===== src/rtl/wav_sel_ctrl.sv =====
// Waveform selector: debounced "next" button, queued presses, and click-free
// switching at the next upward midscale crossing, or after a tick timeout.
module wav_sel_ctrl #(
  parameter int DEBOUNCE_CYCLES = 500000,
  parameter int DB_W            = 20,
  parameter int ZC_TIMEOUT      = 255
) (
  input  logic       clk,
  input  logic       rst,
  input  logic       btn_inc,
  input  logic       sample_tick,
  input  logic [7:0] sine_in,
  input  logic [7:0] triangle_in,
  input  logic [7:0] square_in,
  output logic [7:0] wav,
  output logic [1:0] sel,
  output logic       busy,
  output logic [1:0] pending
);

  localparam logic [7:0]      MID     = 8'd128;
  localparam logic [DB_W-1:0] DB_LAST = DB_W'(DEBOUNCE_CYCLES - 1);
  localparam logic [7:0]      TO_LAST = 8'(ZC_TIMEOUT - 1);

  typedef enum logic {IDLE, ARMED} state_t;

  state_t          state_q, state_d;
  logic            sync1_q, sync2_q;
  logic            db_level_q, db_level_d;
  logic [DB_W-1:0] db_cnt_q, db_cnt_d;
  logic [1:0]      pending_q, pending_d;
  logic [1:0]      sel_q, sel_d;
  logic [7:0]      wav_q, wav_d;
  logic [7:0]      prev_q, prev_d;
  logic [7:0]      to_cnt_q, to_cnt_d;
  logic            press, done;
  logic [7:0]      cur, nxt_smp;

  always_ff @(posedge clk) begin
    if (rst) begin
      sync1_q    <= 1'b0;
      sync2_q    <= 1'b0;
      db_level_q <= 1'b0;
      db_cnt_q   <= '0;
      state_q    <= IDLE;
      pending_q  <= 2'd0;
      sel_q      <= 2'd0;
      wav_q      <= MID;
      prev_q     <= MID;
      to_cnt_q   <= 8'd0;
    end else begin
      sync1_q    <= btn_inc;
      sync2_q    <= sync1_q;
      db_level_q <= db_level_d;
      db_cnt_q   <= db_cnt_d;
      state_q    <= state_d;
      pending_q  <= pending_d;
      sel_q      <= sel_d;
      wav_q      <= wav_d;
      prev_q     <= prev_d;
      to_cnt_q   <= to_cnt_d;
    end
  end

  // Debouncer; press fires on the same edge the level rises.
  always_comb begin
    db_level_d = db_level_q;
    db_cnt_d   = '0;
    press      = 1'b0;
    if (sync2_q != db_level_q) begin
      if (db_cnt_q == DB_LAST) begin
        db_level_d = ~db_level_q;
        press      = ~db_level_q;
      end else begin
        db_cnt_d = db_cnt_q + 1'b1;
      end
    end
  end

  always_comb begin
    case (sel_q)
      2'd1:    cur = triangle_in;
      2'd2:    cur = square_in;
      default: cur = sine_in;
    endcase
    case (sel_d)
      2'd1:    nxt_smp = triangle_in;
      2'd2:    nxt_smp = square_in;
      default: nxt_smp = sine_in;
    endcase
  end

  always_comb begin
    state_d  = state_q;
    sel_d    = sel_q;
    wav_d    = wav_q;
    prev_d   = prev_q;
    to_cnt_d = to_cnt_q;
    done     = 1'b0;
    case (state_q)
      IDLE: begin
        if (pending_q != 2'd0) begin
          state_d  = ARMED;
          to_cnt_d = 8'd0;
        end
      end
      ARMED: begin
        if (sample_tick) begin
          if (((prev_q < MID) && (cur >= MID)) || (to_cnt_q == TO_LAST)) begin
            done     = 1'b1;
            sel_d    = (sel_q == 2'd2) ? 2'd0 : sel_q + 2'd1;
            to_cnt_d = 8'd0;
            state_d  = (pending_q != 2'd1) ? ARMED : IDLE;
          end else begin
            to_cnt_d = to_cnt_q + 8'd1;
          end
        end
      end
      default: state_d = IDLE;
    endcase
    // On a switching tick the new waveform's sample goes straight out.
    if (sample_tick) begin
      wav_d  = done ? nxt_smp : cur;
      prev_d = wav_d;
    end
  end

  // A press coinciding with a completion stays queued for its own switch.
  always_comb begin
    pending_d = pending_q;
    if (press && !done && pending_q != 2'd3) pending_d = pending_q + 2'd1;
    else if (done && !press)                 pending_d = pending_q - 2'd1;
  end

  assign wav     = wav_q;
  assign sel     = sel_q;
  assign pending = pending_q;
  assign busy    = (state_q == ARMED) || (pending_q != 2'd0);

endmodule

===== config.mk =====
export PLATFORM = ihp-sg13g2
export DESIGN_NAME = wav_sel_ctrl
export DESIGN_NICKNAME = d
export VERILOG_FILES = /design/src/rtl/wav_sel_ctrl.sv
export SDC_FILE = /design/constraint.sdc
export NUM_CORES = 1
export LEC_CHECK = 0
export BUFFER_PORTS_ARGS = -buffer_cell sg13g2_buf_4
export CORE_MARGIN = 30
export CORE_UTILIZATION = 45
export CTS_CLUSTER_DIAMETER = 30
export DETAILED_ROUTE_END_ITERATION = 6
export PLACE_DENSITY = 0.74
export SLEW_MARGIN = 5
export SYNTH_ARGS = -nofsm -noshare
export SYNTH_HDL_FRONTEND = slang
export SYNTH_SLANG_ARGS = --single-unit

===== constraint.sdc =====
create_clock -name clk -period 1.5 [get_ports clk]
set_input_delay 0.15 -clock clk [delete_from_list [all_inputs] [get_ports clk]]
set_output_delay 0.15 -clock clk [all_outputs]
set_load 0.005 [all_outputs]

==> results.yml, run 1 <==
final_layout:
  layout_commonest_cell: "buf_4"
  areaGrowthSynthToFinish_pct: 21.12
  antenna_cells: 0
  nets: 424
  utilization: 0.5586
  layout_common_cells: "buf_4, dfrbpq_1, tiehi, nor2_1, nand2_1"
  layout-drive-gt1-share: 0.1884
  multi_input_area_sq_um: 2498
  seq_area_sq_um: 2156
  nFillCells: 610
detailed_routing:
  vias: 2194
  drt_iter0_drc: 124
  dr.pass1.iters: 4
  postRouteAntennaNets: 0
  vias_per_cell: 5.513
  wl_microns: 8994
  wl_per_cell_microns: 22.60
  drc: 0
worst_setup_path:
  end_kind: "flop"
  crit_top_cell: "buf_2"
  path_class: "reg -> reg"
  critPathMaxStageDelay_ns: 0.21
  worstPathRequired_ns: 1.60
  worst-path-max-fanout: 8
  r2r_end: "prev_q[4]"
  r2r_slack_ns: 0.10
  cp_cell_sequence: "mux2_1 -> and4_1 -> a221oi_1 -> buf_2 -> buf_2 -> a21oi_1 -> nor4_2 -> nor3_2"
  r2r_cells: 8
  reg2reg_from: "sel[1]"
  crit_slowest_cell: "dfrbpq_1"
  crit_arrival_ns: 1.50
  crit_path_start_kind: "flop"
synth:
  yosysUniqueCellTypes: 32
  syn_area_sq_um: 4881
  ys_warn_count: 1
  avgSynthCellArea_sq_um: 16.54
  ys_seq_area_frac: 0.4416
  synthCells: 295
  ys_ff_latch: 44
grt:
  grt_pass1_wl_microns: 14240
  grt_overflow_total: 0
  antenna_found_initial: 0
  grt_max_degree: 9
  grtUsageTotal: 0.04660
  grt_pass1_vias: 2241
clock_network:
  cts_buffers: 9
  cts_tree: "built"
  post_cts_resized: 0
  h-tree-depth: 3
  postCtsSetupBuffers: 0
  cts-root-buf: "buf_4"
  clk_pin_slew_ns: 0.04
  clkSinkCount: 44
  cts_buffer_depth: 2
  cts-hold-fix-buffers: 0
  clk_latency_ns: 0.23
pwr:
  leakage_nw: 313.9
  power_density_nw_per_um2: 377.3
  peakVddDrop_mv: 2.580
sta:
  fin_setup_tns_ns: 0
  fin_crit_sh: 0.9329
  worst_pin_slew_ns: 0.2330
  slew_viol_final: 0
  drv_fanout: 0
  rsz0062_at_grt: "no"
  finalCriticalPeriod_ns: 1.399
  fmax_ghz: 0.7146
  skew_ns: 0.006717
  max_slew_margin: 0.9071
  report.final.hold_viol_count: 0
  setup_viol: 0
placement:
  place.gp.congestion: 0.4969
  place.detailed.hpwl_microns: 7347
  port-buffer-count: 40
floorplan:
  row_count: 27
  design.core.area_sq_um: 10580
  start_util: 0.4612
  num_io_pins: 41
  nWellTaps: 0
  die-area_sq_um: 26940
  die_x_microns: 164.1
  die_h_microns: 164.1
run_status:
  status: "completed"
worst_hold_path:
  hold_path.class: "in -> reg"
  hold_depth: 2
  hold_end: "sync1_q"
  hp-start: "btn_inc"
flow_run:
  maxCapViolCount: 0
-- sequential cells by signal (all words and copies together), names as in the netlist --
signal / cells
state_q: 1
sel: 2
prev_q: 8
db_cnt_q: 20
sync1_q: 1
sync2_q: 1
db_level_q: 1
to_cnt_q: 8
pending: 2
-- final cells by class --
cell class                 instances  area share
multi-input combinational        228      0.4227
sequential                        44      0.3646
timing repair buffer              59      0.1234
tie                               44     0.05402
clock buffer                       9     0.02210
inverter                          10    0.009515
clock inverter                     4    0.003683
-- per-layer routing --
layer | global-route usage | share of wire | vias up | routed length [microns]
Metal5 | 0 | 0 | - | 0
Metal4 | 0.001354 | 0.021 | 0 | 188
Metal2 | 0.1276 | 0.60 | 956 | 5397
Metal3 | 0.06479 | 0.38 | 34 | 3408
Metal1 | - | - | 1204 | -
-- worst max path at each step --
stage | start | to | slack [ns] | cells after the start
4_1_cts | sel[1] | prev_q[4] | 0.09 | 8
5_1_grt | to_cnt_q[6] | pending[1] | 0.02 | 7
3_3_place_gp | sel[1] | prev_q[3] | 0.18 | 8
6_report | sel[1] | prev_q[4] | 0.10 | 8
3_5_place_dp | sel[1] | prev_q[4] | 0.11 | 8
2_1_floorplan | sel[1] | prev_q[0] | 0.25 | 6
-- through the flow --
step                      worst slack [ns]  cells  area [sq um]  hold slack (ns)  power [W]
final                               0.1006    398          5911          0.07642   0.002230
after global routing               0.02439    398          5911          0.05742   0.002303
after CTS                          0.08921    398          5910          0.06556   0.002251
after detailed placement            0.1094    385          5757           0.2635   0.001764
after global placement              0.1765    385          5757           0.2640   0.001761
after floorplan                     0.2454    338          5193           0.2401   0.001689
-- cells by family after synthesis --
kind of cell              Yosys count  synth area share
muxes                              17           0.06320
xor gates and xnor gates           25           0.07435
buffers and inverters              22           0.04498
AOI/OAI and AO/OA                  27           0.05130
and+or+nand+nor                   159            0.3230
other                               1          0.001487
DFF                                44            0.4416
-- critical path: cells and delay by family, from the launching register on --
family / cells / cell delay (ns)
AO/OA/AOI/OAI: 2 / 0.24
buffers and inverters: 2 / 0.28
flip-flops: 1 / 0.21
multiplexers: 1 / 0.19
AND/OR/NAND/NOR: 3 / 0.36
-- power breakdown --
part           total, W  switching [W]  internal, W
logic          0.000138      0.0000630    0.0000746
registers       0.00161     0.00000744      0.00160
clock network  0.000486       0.000257     0.000229
total           0.00223       0.000327      0.00190
-- synth_stat cells, drive strengths merged --
| library cell | n | area, sq um |
|---|---|---|
| a21oi | 21 | 190.5 |
| a221oi | 1 | 14.52 |
| and2 | 11 | 99.79 |
| and3 | 7 | 88.91 |
| and4 | 4 | 58.06 |
| buf | 12 | 163.3 |
| dfrbpq | 44 | 2156 |
| inv | 10 | 56.25 |
| mux2 | 17 | 308.4 |
| nand2 | 36 | 264.9 |
| nand2b | 9 | 81.65 |
| nand3 | 12 | 108.9 |
| nand3b | 1 | 12.70 |
| nand4 | 6 | 65.32 |
| nor2 | 41 | 297.6 |
| nor2b | 3 | 27.22 |
| nor3 | 12 | 174.2 |
| nor4 | 11 | 217.7 |
| o21ai | 5 | 45.36 |
| or2 | 1 | 9.072 |
| or3 | 1 | 12.70 |
| or4 | 4 | 58.06 |
| tiehi | 1 | 7.258 |
| xnor2 | 11 | 159.7 |
| xor2 | 14 | 203.2 |
(Power assumes the default switching activity.)
==> run 2: changes to the inputs <==
--- a/config.mk
+++ b/config.mk
@@ -10,6 +10,7 @@
 export CORE_UTILIZATION = 45
 export CTS_CLUSTER_DIAMETER = 30
 export DETAILED_ROUTE_END_ITERATION = 6
+export GPL_TIMING_DRIVEN = 0
 export PLACE_DENSITY = 0.74
 export SLEW_MARGIN = 5
 export SYNTH_ARGS = -nofsm -noshare
==> run 2 against run 1 <==
  * Utilization grew 1.8 points
  * Wire length grew 0.96%
  * Setup slack lost 0.044 ns
  * Via count grew 1.7%
  * Sequential share of layout area shrank 1.1 points
  * Critical path depth grew 1
  * Sequential power is essentially flat
  * Combinational power is essentially flat
  * Count of clock-buffer cells in the layout is the same
  * Flip-flop and latch count is the same
  * Die area is the same
  * Largest cell class unchanged
  * Largest power group unchanged
==> results.yml, run 2 (synthesized netlist as in run 1, its figures left out) <==
sta:
  slew_viol_final: 0
  drv_fanout: 0
  skew_ns: 0.01095
  whs_ns: 0.07223
  report.final.hold_viol_count: 0
  fin_crit_sh: 0.9620
  max_slew_margin: 0.8785
  finalCriticalPeriod_ns: 1.443
  rsz0062_at_grt: "no"
  setup_viol: 0
  worst_pin_slew_ns: 0.3047
  fmax_ghz: 0.6930
floorplan:
  nWellTaps: 0
  die-area_sq_um: 26940
  row_count: 27
  num_io_pins: 41
  die_h_microns: 164.1
  start_util: 0.4612
  design.core.area_sq_um: 10580
  die_x_microns: 164.1
detailed_routing:
  postRouteAntennaNets: 0
  drt_iter0_drc: 126
  dr.pass1.iters: 4
  drc: 0
  wl_metal2_microns: 5266
  wl_metal3_microns: 3660
  dr_wl_metal4_microns: 154
  wl_per_cell_microns: 22.20
  vias_per_cell: 5.457
  vias: 2232
  wl_microns: 9080
final_layout:
  postLayoutCellArea_sq_um: 6105
  nFillCells: 581
  layout_commonest_cell: "buf_4"
  largest_reg_flops: 20
  finalNonFillerCells: 409
  nets: 435
  regMostFlops: "db_cnt_q"
  antenna_cells: 0
  layout_common_cells: "buf_4, tiehi, dfrbpq_1, nor2_1, nand2_1"
  areaGrowthSynthToFinish_pct: 25.09
  top_regs: "db_cnt_q (20), prev_q (8), to_cnt_q (8)"
  layout-drive-gt1-share: 0.2103
placement:
  placed_area_sq_um: 5839
  place.gp.congestion: 0.5002
  dp_cells: 388
  port-buffer-count: 39
  place.detailed.hpwl_microns: 7220
grt:
  antenna_found_initial: 0
  grtUsageTotal: 0.04771
  grt_pass1_wl_microns: 14340
  grt_pass1_vias: 2278
  grt_overflow_total: 0
  grt_max_degree: 9
worst_setup_path:
  path_class: "reg -> reg"
  cp-startpoint: "sel[1]"
  reg2reg_from: "sel[1]"
  r2r_slack_ns: 0.06
  crit_path_start_kind: "flop"
  worstPathRequired_ns: 1.60
  end_kind: "flop"
  worst-path-max-fanout: 8
  crit_arrival_ns: 1.55
flow_run:
  maxCapViolCount: 0
run_status:
  status: "completed"
pwr:
  power_density_nw_per_um2: 366.9
  peakVddDrop_mv: 4.984
  leakage_nw: 308.0
clock_network:
  clk_pin_slew_ns: 0.05
  clkSinkCount: 44
  h-tree-depth: 3
  clk_latency_ns: 0.24
  cts_buffer_depth: 2
  cts-root-buf: "buf_4"
  cts-hold-fix-buffers: 0
  cts_tree: "built"
  cts_buffers: 9
worst_hold_path:
  hold_path.class: "in -> reg"
  hp-start: "btn_inc"
[run 2: worst paths after layout]
| kind | to | cells past startpoint |
|---|---|---|
| max reg2reg | prev_q[3] | 9 |
| max | prev_q[3] | 9 |
| min reg2reg | sync2_q | 1 |
| min | sync1_q | 2 |
[run 2: through the flow]
step           worst slack, ns  power [W]  setup TNS [ns]    util
2_1_floorplan           0.2454   0.001689               0       -
3_3_place_gp           0.04808   0.001760               0  0.5442
3_5_place_dp           -0.1807   0.001766          -2.452  0.5518
4_1_cts                0.02684   0.002259               0  0.5684
5_1_grt               0.001151   0.002318               0  0.5770
6_report               0.05694   0.002240               0  0.5770
[run 2: critical path: stages, from the launching register on]
cell	delay, ns
dfrbpq_2	0.22
mux2_1	0.18
and4_1	0.12
a221oi_1	0.16
buf_4	0.15
buf_8	0.08
buf_4	0.10
a21oi_1	0.05
nor4_2	0.17
nor3_2	0.07
[run 2: what timing repair did]
| action | in CTS | in global routing |
|---|---|---|
| setup buffers | 1 | 7 |
| pin swaps | 0 | 10 |
| endpoints found under the setup margin | 18 | 16 |
| resized for setup | 6 | 6 |
[run 2: metal layers]
metal   vias up  GRT usage  share of wire
Metal1     1231          -              -
Metal2      973     0.1256           0.58
Metal3       28    0.07123           0.40
Metal4        0  0.0001693          0.017
Metal5        -          0              0
[run 2: where the power goes]
part           total, W  switching [W]  internal [W]
Combinational  0.000141      0.0000626     0.0000782
Sequential      0.00161     0.00000692       0.00160
Clock          0.000493       0.000265      0.000229
[run 2: area by class of cell]
cell class	instances	area, sq um	area share
clock buffers	9	130.6	0.02140
multi-input cells	228	2515	0.4119
inverters	10	58.06	0.009510
clock inverters	4	21.77	0.003566
tie cells	44	319.3	0.05230
plain buffers	12	163.3	0.02675
repair buffers	58	740.3	0.1212
flip-flops and latches	44	2157	0.3533
==> run 3: changes to the inputs <==
--- a/config.mk
+++ b/config.mk
@@ -5,13 +5,13 @@
 export SDC_FILE = /design/constraint.sdc
 export NUM_CORES = 1
 export LEC_CHECK = 0
-export BUFFER_PORTS_ARGS = -buffer_cell sg13g2_buf_4
 export CORE_MARGIN = 30
 export CORE_UTILIZATION = 45
 export CTS_CLUSTER_DIAMETER = 30
 export DETAILED_ROUTE_END_ITERATION = 6
+export DONT_BUFFER_PORTS = 1
 export GPL_TIMING_DRIVEN = 0
-export PLACE_DENSITY = 0.74
+export PLACE_DENSITY = 0.69
 export SLEW_MARGIN = 5
 export SYNTH_ARGS = -nofsm -noshare
 export SYNTH_HDL_FRONTEND = slang
==> run 3 against run 2 <==
  * Count of clock-buffer cells in the layout stayed put
  * Sequential power hardly changed
  * Critical endpoint is now prev_q[7]
  * Setup slack worse by 0.0044 ns
  * Clock skew is 0.0075 ns lower
==> results.yml, run 3 (synthesized netlist as in run 1, its figures left out) <==
clock_network:
  h-tree-depth: 3
  clk_latency_ns: 0.23
  cts_tree: "built"
  clk_pin_slew_ns: 0.05
  clkSinkCount: 44
  cts_buffers: 9
  cts_buffer_depth: 2
  cts-root-buf: "buf_4"
final_layout:
  seq_area_sq_um: 2161
  nets: 399
  top_regs: "db_cnt_q (20), prev_q (8), to_cnt_q (8)"
  layout_common_cells: "tiehi, dfrbpq_1, nor2_1, nand2_1, buf_1"
  areaGrowthSynthToFinish_pct: 14.94
  utilization: 0.5302
  layout_commonest_cell: "tiehi"
  finalNonFillerCells: 373
  largest_reg_flops: 20
  nFillCells: 596
  antenna_cells: 0
  layout-drive-gt1-share: 0.1367
  multi_input_area_sq_um: 2526
  regMostFlops: "db_cnt_q"
placement:
  dp_cells: 349
  place.gp.congestion: 0.5056
  pre_cts_slack_ns: -0.1903
  port-buffer-count: 0
  place.detailed.hpwl_microns: 7047
pwr:
  power.switching_w: 0.0003173
  p_int_w: 0.001864
  pwr-share-comb: 0.038
  leakage_nw: 331.2
  p_clk_frac: 0.224
  switching_share: 0.1454
  peakVddDrop_mv: 4.095
  seqPwrFrac: 0.737
  power_density_nw_per_um2: 388.9
grt:
  grt_max_degree: 9
  antenna_found_initial: 0
  grt_pass1_wl_microns: 13630
  grt_overflow_total: 0
  grtUsageTotal: 0.04578
  grt_pass1_vias: 2105
sta:
  fmax_ghz: 0.6909
  whs_ns: 0.04667
  drv_fanout: 0
  slew_viol_final: 0
  worst_pin_slew_ns: 0.3390
  fin_ws_ns: 0.05256
  max_slew_margin: 0.8648
  finalCriticalPeriod_ns: 1.447
  fin_crit_sh: 0.9650
  report.final.hold_viol_count: 0
  setup_viol: 0
  skew_ns: 0.003415
  fin_setup_tns_ns: 0
worst_setup_path:
  r2r_slack_ns: 0.05
  crit_slowest_cell: "dfrbpq_2"
  worstPathRequired_ns: 1.61
  crit_family: "simple AND/OR/NAND/NOR gates"
  cp.buffers_inverters: 2
  crit_arrival_ns: 1.56
  critPathMaxStageDelay_ns: 0.24
  worst-path-max-fanout: 5
  end_kind: "flop"
  path_class: "reg -> reg"
  r2r_cells: 8
  r2r_end: "prev_q[7]"
  crit_top_cell: "and4_1"
  cp_cell_sequence: "mux2_1 -> and4_1 -> a221oi_1 -> buf_4 -> buf_2 -> and4_1 -> or4_1 -> o21ai_1"
  cp-startpoint: "sel[1]"
  crit_path_start_kind: "flop"
  reg2reg_from: "sel[1]"
detailed_routing:
  vias_per_cell: 5.721
  drc: 0
  postRouteAntennaNets: 0
  vias: 2134
  wl_per_cell_microns: 23.89
  dr.pass1.iters: 4
  drt_iter0_drc: 94
  wl_microns: 8912
floorplan:
  design.core.area_sq_um: 10580
  die-area_sq_um: 26940
  start_util: 0.4612
  num_io_pins: 41
  die_h_microns: 164.1
  die_x_microns: 164.1
  row_count: 27
  nWellTaps: 0
worst_hold_path:
  hold_end: "prev_q[7]"
  hold_path.class: "in -> reg"
  hold_depth: 2
  hp-start: "square_in[7]"
flow_run:
  maxCapViolCount: 0
run_status:
  status: "completed"
==> run 3: cell types whose count changed in the layout (fill, tap and decap cells not counted), sizes merged <==
cell / previous run / this run
buf: 79 / 42
dlygate4sd3: 0 / 1
==> run 3: per-stage QoR <==
step           power [W]  area, sq um
5_1_grt         0.002267         5610
4_1_cts         0.002207         5476
3_5_place_dp    0.001709         5273
6_report        0.002182         5610
3_3_place_gp    0.001703         5193
2_1_floorplan   0.001689         5193
==> run 3: repair_timing <==
| item | in CTS | in global routing |
|---|---|---|
| setup endpoints to repair | 18 | 17 |
| resized for setup | 7 | 13 |
| hold buffers | 1 | 0 |
| hold endpoints to repair | 1 | 0 |
| pin swaps | 0 | 18 |
| setup buffers | 2 | 8 |
==> run 3: power by group through the flow <==
stage | registers, W | clock network (W) | logic [W]
floorplan | 0.00163 | 0 | 0.0000638
global placement | 0.00163 | 0 | 0.0000735
detailed placement | 0.00163 | 0 | 0.0000780
CTS | 0.00161 | 0.000518 | 0.0000802
global route | 0.00161 | 0.000565 | 0.0000938
finish | 0.00161 | 0.000489 | 0.0000836
==> run 3: how the worst max path moves through the flow <==
stage,endpoint,slack [ns],cells past startpoint
after detailed placement,db_cnt_q[5],-0.19,9
after global routing,prev_q[7],-0.01,8
final,prev_q[7],0.05,8
after floorplan,prev_q[0],0.25,6
after CTS,db_cnt_q[5],0.004,9
after global placement,prev_q[4],0.02,6
==> run 3: per-layer routing <==
layer	vias up	wire length (microns)	track usage
Metal2	918	4986	0.1222
Metal5	-	0	0
Metal1	1159	-	-
Metal3	57	3609	0.06716
Metal4	0	317	0
==> run 3: layout make-up <==
class | instances | share of cell area
Timing Repair Buffer | 22 | 0.04010
Tie cell | 44 | 0.05692
Multi-Input combinational cell | 228 | 0.4502
Sequential cell | 44 | 0.3852
Clock buffer | 9 | 0.02329
Buffer | 12 | 0.03008
Clock inverter | 4 | 0.003881
Inverter | 10 | 0.01035
